==> src/rtl/axil_regfile_slave.sv <==
// -----------------------------------------------------------------------------
// axil_regfile_slave
//
// AXI4-Lite slave fronting a small register file for the AES accelerator
// control/status space. The host writes control registers over AXI; the core
// sees them on reg_out and supplies status words on reg_in, which the host
// reads back through the read-only slots selected by RO_MASK.
//
// Ports
//   clk, resetn        single clock, asynchronous active-low reset
//   s_axi_aw*          write address channel
//   s_axi_w*           write data channel (per-byte strobes)
//   s_axi_b*           write response channel (OKAY / SLVERR / DECERR)
//   s_axi_ar*          read address channel
//   s_axi_r*           read data channel (OKAY / DECERR)
//   reg_out            flat RW register contents, register i at
//                      [i*DATA_WIDTH +: DATA_WIDTH]; RO slots read as 0
//   reg_in             flat status inputs returned on reads of RO slots
//   wr_pulse           one-cycle strobe per register on a committed write
//   rd_pulse           one-cycle strobe per register on an accepted read
// -----------------------------------------------------------------------------
module axil_regfile_slave #(
    parameter int                    ADDR_WIDTH = 32,
    parameter int                    DATA_WIDTH = 32,
    parameter int                    NUM_REGS   = 16,
    parameter logic [ADDR_WIDTH-1:0] BASE_ADDR  = '0,
    parameter logic [NUM_REGS-1:0]   RO_MASK    = '0
) (
    input  logic                           clk,
    input  logic                           resetn,

    input  logic [ADDR_WIDTH-1:0]          s_axi_awaddr,
    input  logic                           s_axi_awvalid,
    output logic                           s_axi_awready,

    input  logic [DATA_WIDTH-1:0]          s_axi_wdata,
    input  logic [DATA_WIDTH/8-1:0]        s_axi_wstrb,
    input  logic                           s_axi_wvalid,
    output logic                           s_axi_wready,

    output logic [1:0]                     s_axi_bresp,
    output logic                           s_axi_bvalid,
    input  logic                           s_axi_bready,

    input  logic [ADDR_WIDTH-1:0]          s_axi_araddr,
    input  logic                           s_axi_arvalid,
    output logic                           s_axi_arready,

    output logic [DATA_WIDTH-1:0]          s_axi_rdata,
    output logic [1:0]                     s_axi_rresp,
    output logic                           s_axi_rvalid,
    input  logic                           s_axi_rready,

    output logic [NUM_REGS*DATA_WIDTH-1:0] reg_out,
    input  logic [NUM_REGS*DATA_WIDTH-1:0] reg_in,
    output logic [NUM_REGS-1:0]            wr_pulse,
    output logic [NUM_REGS-1:0]            rd_pulse
);

    localparam int BYTES = DATA_WIDTH / 8;
    localparam int OFS   = $clog2(BYTES);
    localparam int IDX_W = (NUM_REGS > 1) ? $clog2(NUM_REGS) : 1;

    // Span is computed one bit wider so BASE_ADDR + span cannot wrap.
    localparam logic [ADDR_WIDTH:0] SPAN = (ADDR_WIDTH+1)'(NUM_REGS * BYTES);

    localparam logic [1:0] RESP_OKAY   = 2'b00;
    localparam logic [1:0] RESP_SLVERR = 2'b10;
    localparam logic [1:0] RESP_DECERR = 2'b11;

    function automatic logic addr_hit(input logic [ADDR_WIDTH-1:0] a);
        logic [ADDR_WIDTH:0] rel;
        rel = {1'b0, a} - {1'b0, BASE_ADDR};
        return (a >= BASE_ADDR) && (rel < SPAN);
    endfunction

    // Byte-offset bits fall away in the shift.
    function automatic logic [IDX_W-1:0] addr_idx(input logic [ADDR_WIDTH-1:0] a);
        logic [ADDR_WIDTH-1:0] rel;
        rel = (a - BASE_ADDR) >> OFS;
        return rel[IDX_W-1:0];
    endfunction

    typedef enum logic {
        W_COLLECT,
        W_RESP
    } wstate_t;

    wstate_t                              wstate;
    wstate_t                              wstate_nxt;
    logic                                 commit;
    logic                                 aw_held;
    logic                                 w_held;
    logic                                 aw_hs;
    logic                                 w_hs;
    logic [ADDR_WIDTH-1:0]                awaddr_q;
    logic [DATA_WIDTH-1:0]                wdata_q;
    logic [BYTES-1:0]                     wstrb_q;
    logic                                 w_hit;
    logic                                 w_ro;
    logic [IDX_W-1:0]                     w_idx;
    logic [NUM_REGS-1:0][DATA_WIDTH-1:0]  regs;

    logic                                 ar_hs;
    logic                                 ar_hit;
    logic                                 ar_ro;
    logic [IDX_W-1:0]                     ar_idx;

    // Readies depend only on flops, never on the incoming valids.
    assign s_axi_bvalid  = (wstate == W_RESP);
    assign s_axi_awready = !aw_held && !s_axi_bvalid;
    assign s_axi_wready  = !w_held  && !s_axi_bvalid;
    assign aw_hs         = s_axi_awvalid && s_axi_awready;
    assign w_hs          = s_axi_wvalid  && s_axi_wready;

    assign w_hit = addr_hit(awaddr_q);
    assign w_idx = addr_idx(awaddr_q);
    assign w_ro  = RO_MASK[w_idx];

    // ---------------- write FSM ----------------
    always_ff @(posedge clk or negedge resetn) begin
        if (!resetn) begin
            wstate <= W_COLLECT;
        end else begin
            wstate <= wstate_nxt;
        end
    end

    always_comb begin
        wstate_nxt = wstate;
        commit     = 1'b0;
        case (wstate)
            W_COLLECT: begin
                if (aw_held && w_held) begin
                    commit     = 1'b1;
                    wstate_nxt = W_RESP;
                end
            end
            W_RESP: begin
                if (s_axi_bready) begin
                    wstate_nxt = W_COLLECT;
                end
            end
            default: wstate_nxt = W_COLLECT;
        endcase
    end

    // Capture flags, response code and write strobes.
    always_ff @(posedge clk or negedge resetn) begin
        if (!resetn) begin
            aw_held     <= 1'b0;
            w_held      <= 1'b0;
            s_axi_bresp <= RESP_OKAY;
            wr_pulse    <= '0;
        end else begin
            wr_pulse <= '0;
            if (commit) begin
                aw_held <= 1'b0;
                w_held  <= 1'b0;
                if (!w_hit) begin
                    s_axi_bresp <= RESP_DECERR;
                end else if (w_ro) begin
                    s_axi_bresp <= RESP_SLVERR;
                end else begin
                    s_axi_bresp     <= RESP_OKAY;
                    wr_pulse[w_idx] <= 1'b1;
                end
            end else begin
                if (aw_hs) aw_held <= 1'b1;
                if (w_hs)  w_held  <= 1'b1;
            end
        end
    end

    // Holding registers carry payload only; the flags above qualify them.
    always_ff @(posedge clk) begin
        if (aw_hs) begin
            awaddr_q <= s_axi_awaddr;
        end
        if (w_hs) begin
            wdata_q <= s_axi_wdata;
            wstrb_q <= s_axi_wstrb;
        end
    end

    // ---------------- register file ----------------
    // RO slots are never written, so their flops stay at 0 and trim away.
    always_ff @(posedge clk or negedge resetn) begin
        if (!resetn) begin
            regs <= '0;
        end else if (commit && w_hit && !w_ro) begin
            for (int b = 0; b < BYTES; b++) begin
                if (wstrb_q[b]) begin
                    regs[w_idx][b*8 +: 8] <= wdata_q[b*8 +: 8];
                end
            end
        end
    end

    for (genvar i = 0; i < NUM_REGS; i++) begin : g_out
        assign reg_out[i*DATA_WIDTH +: DATA_WIDTH] = RO_MASK[i] ? '0 : regs[i];
    end

    // ---------------- read path ----------------
    assign s_axi_arready = !s_axi_rvalid;
    assign ar_hs         = s_axi_arvalid && s_axi_arready;
    assign ar_hit        = addr_hit(s_axi_araddr);
    assign ar_idx        = addr_idx(s_axi_araddr);
    assign ar_ro         = RO_MASK[ar_idx];

    // regs is sampled before this edge's commit lands, so a colliding read
    // returns the pre-write value.
    always_ff @(posedge clk or negedge resetn) begin
        if (!resetn) begin
            s_axi_rvalid <= 1'b0;
            s_axi_rdata  <= '0;
            s_axi_rresp  <= RESP_OKAY;
            rd_pulse     <= '0;
        end else begin
            rd_pulse <= '0;
            if (ar_hs) begin
                s_axi_rvalid <= 1'b1;
                if (!ar_hit) begin
                    s_axi_rdata <= '0;
                    s_axi_rresp <= RESP_DECERR;
                end else begin
                    s_axi_rresp      <= RESP_OKAY;
                    rd_pulse[ar_idx] <= 1'b1;
                    if (ar_ro) begin
                        s_axi_rdata <= reg_in[int'(ar_idx)*DATA_WIDTH +: DATA_WIDTH];
                    end else begin
                        s_axi_rdata <= regs[ar_idx];
                    end
                end
            end else if (s_axi_rvalid && s_axi_rready) begin
                s_axi_rvalid <= 1'b0;
            end
        end
    end

endmodule

==> config.mk <==
export PLATFORM = asap7
export DESIGN_NAME = axil_regfile_slave
export DESIGN_NICKNAME = d
export VERILOG_FILES = /design/src/rtl/axil_regfile_slave.sv
export SDC_FILE = /design/constraint.sdc
export NUM_CORES = 1
export LEC_CHECK = 0
export BUFFER_PORTS_ARGS = -buffer_cell BUFx4_ASAP7_75t_R
export CAP_MARGIN = 25
export CORE_AREA = 0.8 0.8 40.3 40.5
export CORNER = WC
export CTS_CLUSTER_DIAMETER = 5
export CTS_CLUSTER_SIZE = 20
export DETAILED_ROUTE_END_ITERATION = 16
export DIE_AREA = 0 0 41.1 41.3
export PLACE_DENSITY = 0.53
export SYNTH_ARGS = -nofsm -noshare
export SYNTH_HDL_FRONTEND = slang
export SYNTH_SLANG_ARGS = --single-unit
export TNS_END_PERCENT = 30
==> constraint.sdc <==
# times in ps, capacitances in fF
create_clock -name clk -period 440 [get_ports clk]
set_input_delay 88 -clock clk [delete_from_list [all_inputs] [get_ports clk]]
set_output_delay 88 -clock clk [all_outputs]
set_load 2 [all_outputs]
Word-level counts from Yosys, hierarchy flattened. Memory sizes are Yosys's and may differ from the RTL's. A register that Yosys moved wholly into a read port is not among the register bits. Index checks and enable logic that the tools add are counted.

Bits in registers: 652. Bits in read-only memories: 32. Logic and storage cells: 105. Memories: 2.

$lt $le $gt $ge: 6. Shift-type cells: 1. Muxes and demuxes: 48. Bitwise gates (word level): 1. Reductions and logical operators: 19.

Memory list: (no name shown) (depth 16, bits a word 1, rd ports 1, clocked after Yosys merged registers in 1, wr ports 0, line 118) `assign w_ro = RO_MASK[w_idx];`; (no name shown) (depth 16, bits a word 1, rd ports 1, clocked after Yosys merged registers in 0, wr ports 0, line 209) `assign ar_ro = RO_MASK[ar_idx];`.

Operators by type and width (count): $mux W512 (7); $bwmux W512 (4); $demux W32 S4 (4); $shiftx A512 B10 Y32 (1); $bmux W32 S4 (1); $mux W32 (4); $mux W16 (6); $lt A32 B7 Y1 const B (2); $mux W24 (1); $mux W1 (13); $logic_and A1 B1 Y1 (11); $lt A4 B5 Y1 const B (2); $demux W1 S4 (2); $ge A4 B1 Y1 const B (2); $mux W8 (1); $mux W2 (3); $reduce_bool A2 Y1 (3); $logic_not A1 Y1 (5); $mux W4 (1); $pmux W1 S2 (1); $not A1 Y1 (1).

Depth between registers and ports, before layout. Gate-level depths: netlist (run 1).

Depth after elaboration: 15. Gate-level depth with buffers: 8. Depth with buffers taken out: 5.

Worst setup path before layout (run 1). Ideal clock, no wire load.

Kind: flip-flop to flip-flop. From: reg awaddr_q[3]. To: reg regs, in the netlist reg_out[48]. Library setup time: 37.7 ps. Arrival time: 424.3 ps. Setup slack: -22.0 ps. Stages on the path, launching flop included: 7. Cell sequence: DFFHQNx1 INVx1 OR5x1 BUFx6f OR5x1 AND2x2 AOI21x1.

Cells in the longest elaborated chain, start to end: 12. Elaborated cells between the ends (all ways): 22. Those cells by class: order compare: 3; mux: 16; reduce/logical: 3.

Ends and longest elaborated chain: start: declaration (line 96) `logic [ADDR_WIDTH-1:0] awaddr_q;`; start signal: assignment (line 178) `awaddr_q <= s_axi_awaddr;`; $demux W32 S4 (line 194) `regs[w_idx][b*8 +: 8] <= wdata_q[b*8 +: 8];`; $bwmux W512 (line 194); $mux W512 (line 193) `if (wstrb_q[b]) begin`; $mux W512 (line 191) `end else if (commit && w_hit && !w_ro) begin`; $bwmux W512 (line 194); $mux W512 (line 193); $mux W512 (line 191); $bwmux W512 (line 194); $mux W512 (line 193); $mux W512 (line 191); $bwmux W512 (line 194); $mux W512 (line 193); end signal: indexed assignment (line 194); end: declaration (line 102) `logic [NUM_REGS-1:0][DATA_WIDTH-1:0] regs;`.

Several ways; a longest one is shown, not always the timed one. The select of a mux whose other input is x is not followed. A chain may end at the register's enable or synchronous reset.

Worst setup path in the final report (run 1).
From: reg awaddr_q[10]. To: reg regs, in the netlist reg_out[369].

Cells in the longest elaborated chain, start to end: 3.

Ends and longest elaborated chain: $lt A32 B7 Y1 (line 74) `return (a >= BASE_ADDR) && (rel < SPAN);`; $logic_and A1 B1 Y1 (2 in a row) (line 191).

No other way between the ends.

==> flow_metrics.env, run 1 <==
export IMPL_power_frac_comb_pct=21.8
export IMPL_routed_wl_mm=18.7
export IMPL_synth_compound_area_share_pct=20.6
export IMPL_tritoncts="done"
export IMPL_core_um2=1570
export IMPL_ys_ff_latch=648
export IMPL_internal_power_mw=2.97
export IMPL_rows=147
export IMPL_switching_share_pct=34.3
export IMPL_grt_first_pass_wirelength_mm=25.6
export IMPL_nets=5723
export IMPL_area_delta_synth_final_pct=37.7
export IMPL_cts_made_buffers=114
export IMPL_max_slew_margin_rel_pct=25.1
export IMPL_final_setup_viol_count=649
export IMPL_ir_worst_vdd_mv=3.47
export IMPL_synth_cell_type_count=32
export IMPL_worstPathArrival_ps=615
export IMPL_syn_inst=3504
export IMPL_firstDrtPassIters=5
export IMPL_outcome="complete, but fails checks"
export IMPL_clkLatencyLatePin_ps=170
export IMPL_wl_m2_mm=7.35
export IMPL_ys_warn_count=1
export IMPL_synthSimpleGateAreaFrac_pct=21.9
export IMPL_layout_setup_ws_ps=-57.2
export IMPL_synthAdderAreaFrac_pct=0
export IMPL_antenna_left=0
export IMPL_drtIter0Drc=926
export IMPL_slew_viol_final=0
export IMPL_final_common_cell="BUFx4"
export IMPL_fp_dieH_um=41.3
export IMPL_final_hold_viol_count=0
export IMPL_rsz0062_at_grt="true"
export IMPL_dieWidth_um=41.1
export IMPL_dieArea_um2=1700
export IMPL_drc_errors=0
export IMPL_placed_cell_area_um2=607
export IMPL_avgRoutedWirePerCell_um=3.36
export IMPL_fmaxAchievable_ghz=2.01
export IMPL_portBuffers=687
export IMPL_clockRootBuffer="BUFx8"
export IMPL_vias=41800
export IMPL_grt_usage_pct=12.8
export IMPL_grt_overflow_total=0
export IMPL_drive_above_1_share_pct=44.1
export IMPL_grt_pass1_vias=35300
export IMPL_cts_sinks=648
export IMPL_cts_max_level=3
export IMPL_period_needed_ps=497
export IMPL_switchingPower_mw=1.56
export IMPL_cp_data_required_time_ps=557
export IMPL_violations="setup timing"
export IMPL_synth_comb_area_leader="simple AND/OR/NAND/NOR gates"
export IMPL_num_io_pins=1204
export IMPL_num_antenna_cells=0
export IMPL_cts_buffer_depth=3
export IMPL_tns_ps=-21423
export IMPL_post_dp_hpwl_mm=14.1
export IMPL_skew_ps=21.0
export IMPL_min_period_over_period_pct=113
export IMPL_gp_congestion=0.584
export IMPL_clk_pin_slew_ps=17
export IMPL_worstSetupPathType="reg2reg"
export IMPL_synth_xor_area_share_pct=0
export IMPL_m3WireLength_mm=7.97
export IMPL_path_max_fanout=17
export IMPL_p_per_area_nw_per_um2=6690
export IMPL_worst_setup_path_start_kind="flop"
export IMPL_syn_area_um2=492
export IMPL_worst_pin_slew_ps=240
export IMPL_start_util_pct=31.4
export IMPL_max_cap_violations=0
export IMPL_pwr_share_seq_pct=22.5
export IMPL_fin_area_um2=678
export IMPL_mostFrequentLayoutCells="682 x BUFx4, 586 x INVx1, 582 x DFFASRHQNx1, 582 x TIEHIx1, 500 x AND2x2"
export IMPL_hp_class="in2async"
export IMPL_power_frac_clock_pct=55.7
export IMPL_grt_max_degree=69
export IMPL_routed_wl_m4_mm=3.07
export IMPL_power_leakage_nw=9900
export IMPL_seq_area_frac_synth_pct=48.7
export IMPL_drt_vias_per_instance=7.50
export IMPL_end_kind="flop"
export IMPL_syn_avg_cell_area_um2=0.140
export IMPL_hold_ws_ps=13.1
[synth_stat cells]
master       count  area [um2]
INVx1          590        25.8
TIEHIx1          1      0.0437
OR2x2            6       0.525
INVx2            1      0.0583
AO222x2         32        5.60
DFFHQNx1        66        19.2
AND4x2           1       0.117
AND4x1          21        2.14
OR4x1           73        7.45
AND3x1           7       0.612
OR3x1           14        1.22
NAND2x1        287        25.1
OA21x2          21        2.14
AND2x2         543        47.5
AND2x4          30        4.37
NAND2x2          1       0.146
OA211x2        256        29.9
BUFx3           18        1.57
NOR2x1          99        8.66
NAND3x1          1       0.160
OR5x1           60        7.00
OAI21x1          1       0.117
BUFx6f           3       0.437
AOI21x1        498        58.1
DFFASRHQNx1    582         221
INVx3            1      0.0729
OR5x2           13        1.71
BUFx2          204        14.9
BUFx4f           3       0.350
AND5x1           6       0.700
AND5x2           1       0.292
AO21x1          64        5.60
[area by class of cell]
cell class	count	area, um2
Clock buffer	160	43.2
Multi-Input combinational cell	2036	213
Fill cell	8095	889
Timing Repair Buffer	1130	111
Inverter	592	26.1
Tie cell	582	25.5
Sequential cell	648	240
Clock inverter	56	8.79
Tap cell	368	10.7
[cell families (layout without fill, tap and decap cells)]
logic type             after synthesis  after routing
flip-flops                         648            648
buffers and inverters              820           1938
AND/OR/NAND/NOR                   1163           1164
AO/OA/AOI/OAI                      872            872
other                                1            582
[power by group through the flow]
stage	clock network [mW]	registers, mW	logic [mW]
2_1_floorplan	0	1.00	0.678
3_3_place_gp	0	1.04	0.905
3_5_place_dp	0	1.04	0.911
4_1_cts	2.54	1.02	0.971
5_1_grt	2.61	1.03	1.03
6_report	2.53	1.02	0.987
[final timing paths]
check	startpoint	end	slack, ps	depth (start not counted)
setup / recovery	awaddr_q[10]$_DFFE_PP_	reg_out[369]$_DFFE_PN0P_	-57	6
hold reg to reg	s_axi_rresp[0]$_DFFE_PN0P_	s_axi_rresp[0]$_DFFE_PN0P_	87	1
min in group clk	s_axi_wdata[13]	wdata_q[13]$_DFFE_PP_	15	4
max in group asynchronous	resetn	reg_out[431]$_DFFE_PN0P_	300	4
hold / removal	resetn	reg_out[69]$_DFFE_PN0P_	13	4
setup reg to reg	awaddr_q[10]$_DFFE_PP_	reg_out[369]$_DFFE_PN0P_	-57	6
[repair_timing]
item                       CTS  global route
pin swaps                   28            28
setup endpoints to repair  874          1055
setup buffers                9            11
hold buffers               160             1
gates cloned                 2             3
hold endpoints to repair   153             1
[stage by stage]
stage          cells  power (mW)  setup WS [ps]  util (%)
2_1_floorplan   4085        1.68          -20.5         -
5_1_grt         5572        4.67          -66.1      43.3
4_1_cts         5558        4.53          -53.3      43.0
3_5_place_dp    5171        1.95          -78.1      38.8
3_3_place_gp    5171        1.94          -79.0      38.8
6_report        5572        4.54          -57.2      43.3
[critical path, cell delays in order (launching register included)]
cell and delay [ps]:
DFFHQNx1 87, NAND2x1 30, OR5x1 82, BUFx6f 43, OR5x2 120, AND2x2 51
AOI21x1 18
[state kept, by name, summed over array words and instances (netlist names)]
name	cells
wr_pulse	16
aw_held	1
wdata_q	32
s_axi_bresp	1
w_held	1
awaddr_q	30
s_axi_rvalid	1
s_axi_rresp	1
rd_pulse	16
s_axi_bvalid	1
reg_out	512
wstrb_q	4
s_axi_rdata	32
[per-layer routing]
layer  up-vias  part of all wire, %  track usage [%]
M6           2                    0                0
M5           2                  1.9             1.85
M3        3414                   43             22.6
M2       23800                   39             32.2
M4         446                   16             6.84
M7           -                0.016                0
M1       14100                    -                -
Power figures use the tool's default switching activity.
==> inputs of run 2 (changes only) <==
ABC_AREA = 1   (was not set)
CORE_AREA = 0.8 0.8 40 40.2   (was 0.8 0.8 40.3 40.5)
DIE_AREA = 0 0 40.8 41   (was 0 0 41.1 41.3)
PLACE_DENSITY = 0.55   (was 0.53)
==> run 2 against run 1 <==
  * The flow still finishes with violations (setup timing)
  * Synthesized cell count fell by 1.1%
  * Synthesized area grew 4.1%
  * Worst setup slack better by 14 ps
  * Cell area increased by 5.2%
  * Routed wire length increased by 2.2%
  * Global-route usage is 0.64 points higher
==> flow_metrics.env, run 2 <==
export IMPL_area_delta_synth_final_pct=39.2
export IMPL_slowest_stage="DFFASRHQNx1"
export IMPL_worst_pin_slew_ps=235
export IMPL_slew_viol_final=0
export IMPL_drive_above_1_share_pct=30.5
export IMPL_worstSetupPathType="reg2reg"
export IMPL_ir_worst_vdd_mv=4.01
export IMPL_gp_congestion=0.603
export IMPL_tritoncts="done"
export IMPL_clockRootBuffer="BUFx8"
export IMPL_path_cells="BUFx3, INVx4, NOR3x2, NAND2x2, NOR2x2, BUFx6f, NAND3x2, BUFx6f, BUFx12f, BUFx12f, OAI21x1, OAI21x1"
export IMPL_tns_ps=-14867
export IMPL_worst_setup_path_start_kind="flop"
export IMPL_r2r_end="reg_out[372]$_DFFE_PN0P_"
export IMPL_grt_first_pass_wirelength_mm=26.2
export IMPL_grt_usage_pct=13.5
export IMPL_final_setup_viol_count=710
export IMPL_nets=5706
export IMPL_synthTopCellsByCount="1186 x OAI21x1, 646 x INVx1, 582 x DFFASRHQNx1, 256 x OAI22x1, 241 x BUFx2"
export IMPL_cts_buffer_depth=3
export IMPL_cts_max_level=4
export IMPL_synth_cell_type_count=30
export IMPL_critical_path_max_stage_delay_ps=91
export IMPL_synth_most_common_cell="OAI21x1"
export IMPL_core_um2=1530
export IMPL_antenna_left=0
export IMPL_fmaxAchievable_ghz=2.07
export IMPL_power_total_mw=5.11
export IMPL_hp_class="in2reg"
export IMPL_cp_data_required_time_ps=558
export IMPL_outcome="complete, but fails checks"
export IMPL_cts_sinks=648
export IMPL_period_needed_ps=483
export IMPL_vias=41600
export IMPL_dieWidth_um=40.8
export IMPL_layout_setup_ws_ps=-43.5
export IMPL_max_slew_margin_rel_pct=26.6
export IMPL_reg2reg_from="s_axi_bvalid$_DFF_PN0_"
export IMPL_path_max_fanout=6
export IMPL_r2r_cells=12
export IMPL_power_leakage_nw=10100
export IMPL_syn_area_um2=512
export IMPL_placed_cell_area_um2=627
export IMPL_largest_register_ffs=512
export IMPL_yosys_area_top_type_share_pct=43.1
export IMPL_grt_overflow_total=0
export IMPL_drc_errors=0
export IMPL_post_dp_hpwl_mm=14.8
export IMPL_grt_pass1_vias=35500
export IMPL_fin_area_um2=713
export IMPL_p_per_area_nw_per_um2=7160
export IMPL_r2r_setup_slack_ps=-43
export IMPL_routed_wl_m4_mm=3.49
export IMPL_hold_ws_ps=16.2
export IMPL_wl_m2_mm=6.74
export IMPL_rows=145
export IMPL_final_hold_viol_count=0
export IMPL_final_common_cell="OAI21x1"
export IMPL_synth_ff_type="DFFASRHQNx1"
export IMPL_syn_avg_cell_area_um2=0.148
export IMPL_num_io_pins=1204
export IMPL_portBuffers=687
export IMPL_min_period_over_period_pct=110
export IMPL_cts_made_buffers=130
export IMPL_ys_ff_latch=648
export IMPL_grt_max_degree=58
export IMPL_seq_area_frac_synth_pct=46.8
export IMPL_clk_pin_slew_ps=14
export IMPL_async_reset_ff_share_pct=89.8
export IMPL_crit_end="reg_out[372]$_DFFE_PN0P_"
export IMPL_dieArea_um2=1670
export IMPL_drt_vias_per_instance=7.48
export IMPL_drtIter0Drc=667
export IMPL_max_cap_violations=0
export IMPL_m3WireLength_mm=8.50
export IMPL_ys_warn_count=1
export IMPL_fill_cells=7822
export IMPL_rsz0062_at_grt="true"
export IMPL_worstPathArrival_ps=601
export IMPL_violations="setup timing"
export IMPL_avgRoutedWirePerCell_um=3.45
export IMPL_routed_wl_mm=19.2
export IMPL_firstDrtPassIters=5
export IMPL_skew_ps=22.1
export IMPL_clkLatencyLatePin_ps=173
export IMPL_ys_top_cells_by_area="DFFASRHQNx1 43%, OAI21x1 27%, OAI22x1 7.3%"
export IMPL_crit_start="s_axi_bvalid$_DFF_PN0_"
export IMPL_yosys_area_top_type="DFFASRHQNx1"
export IMPL_end_kind="flop"
export IMPL_fp_dieH_um=41
export IMPL_mostFrequentLayoutCells="1186 x OAI21x1, 681 x BUFx4, 637 x INVx1"
export IMPL_start_util_pct=33.4
export IMPL_syn_inst=3464
export IMPL_num_antenna_cells=0
run 2: cell types whose count changed in the layout (fill, tap and decap cells not counted), sizes merged, moves of 117 or more:
cell / previous run / this run
AOI21: 498 / 1
NAND2: 288 / 87
OA211: 256 / 0
BUF: 1290 / 1407
AND2: 573 / 50
OAI21: 1 / 1186
OAI22: 0 / 256
run 2: kinds of logic after synthesis:
kind of cell    synth area share (%)
compound gates                  35.5
buf+inv                         10.1
flops                           46.8
other cells                  0.00854
simple gates                    7.63
run 2: worst min-delay path by stage:
stage | startpoint | endpoint | depth (start not counted)
final | s_axi_awaddr[8] | awaddr_q[8]$_DFFE_PP_ | 4
after global routing | s_axi_wdata[26] | wdata_q[26]$_DFFE_PP_ | 4
after CTS | s_axi_awaddr[24] | awaddr_q[24]$_DFFE_PP_ | 4
after detailed placement | s_axi_rresp[0]$_DFFE_PN0P_ | s_axi_rresp[0]$_DFFE_PN0P_ | 1
after global placement | s_axi_bresp[0]$_DFFE_PN0P_ | s_axi_bresp[0]$_DFFE_PN0P_ | 1
after floorplan | resetn | aw_held$_DFFE_PN0P_ | 0
run 2: stage by stage:
step | instances | util (%) | worst slack (ps)
2_1_floorplan | 4045 | - | -25.0
3_3_place_gp | 5106 | 40.9 | -38.4
3_5_place_dp | 5106 | 40.9 | -40.6
4_1_cts | 5538 | 46.0 | -40.4
5_1_grt | 5555 | 46.5 | -58.1
6_report | 5555 | 46.5 | -43.5
run 2: timing repair:
item                                    4_1_cts  5_1_grt
pin swaps                                     6       11
hold buffers                                158        1
setup buffers                                29       12
gates cloned                                  8        7
endpoints found under the setup margin     1044     1049
hold endpoints to repair                    110        4
run 2: report_power, final:
part	switching [mW]	internal [mW]
Combinational	0.752	0.296
Sequential	0.209	0.959
Clock	0.834	2.05
Total	1.79	3.30
run 2: layer usage:
layer / share of wire [%] / up-vias / global-route usage, %
M1: - / 14000 / -
M2: 35 / 24000 / 30.4
M3: 44 / 3082 / 24.7
M4: 18 / 424 / 9.68
M5: 2.1 / 10 / 1.95
M6: 0.16 / 0 / 0
M7: 0 / - / 0
run 2: final cells by class:
cell class,count,area [um2],area share [%]
clock buffer,201,54.2,7.59
clock inverter,36,4.65,0.652
inverter,647,28.5,3.99
multi-input combinational,1872,226,31.7
sequential,648,240,33.7
tap,363,10.6,1.48
tie,582,25.5,3.57
timing repair buffer,1206,123,17.3
run 2: critical path, delay by kind of cell, from the launching register on:
family                 cells  cell delay [ps]
and+or+nand+nor            4              107
AOI/OAI and AO/OA          2               32
buffers and inverters      6              191
DFF                        1               91
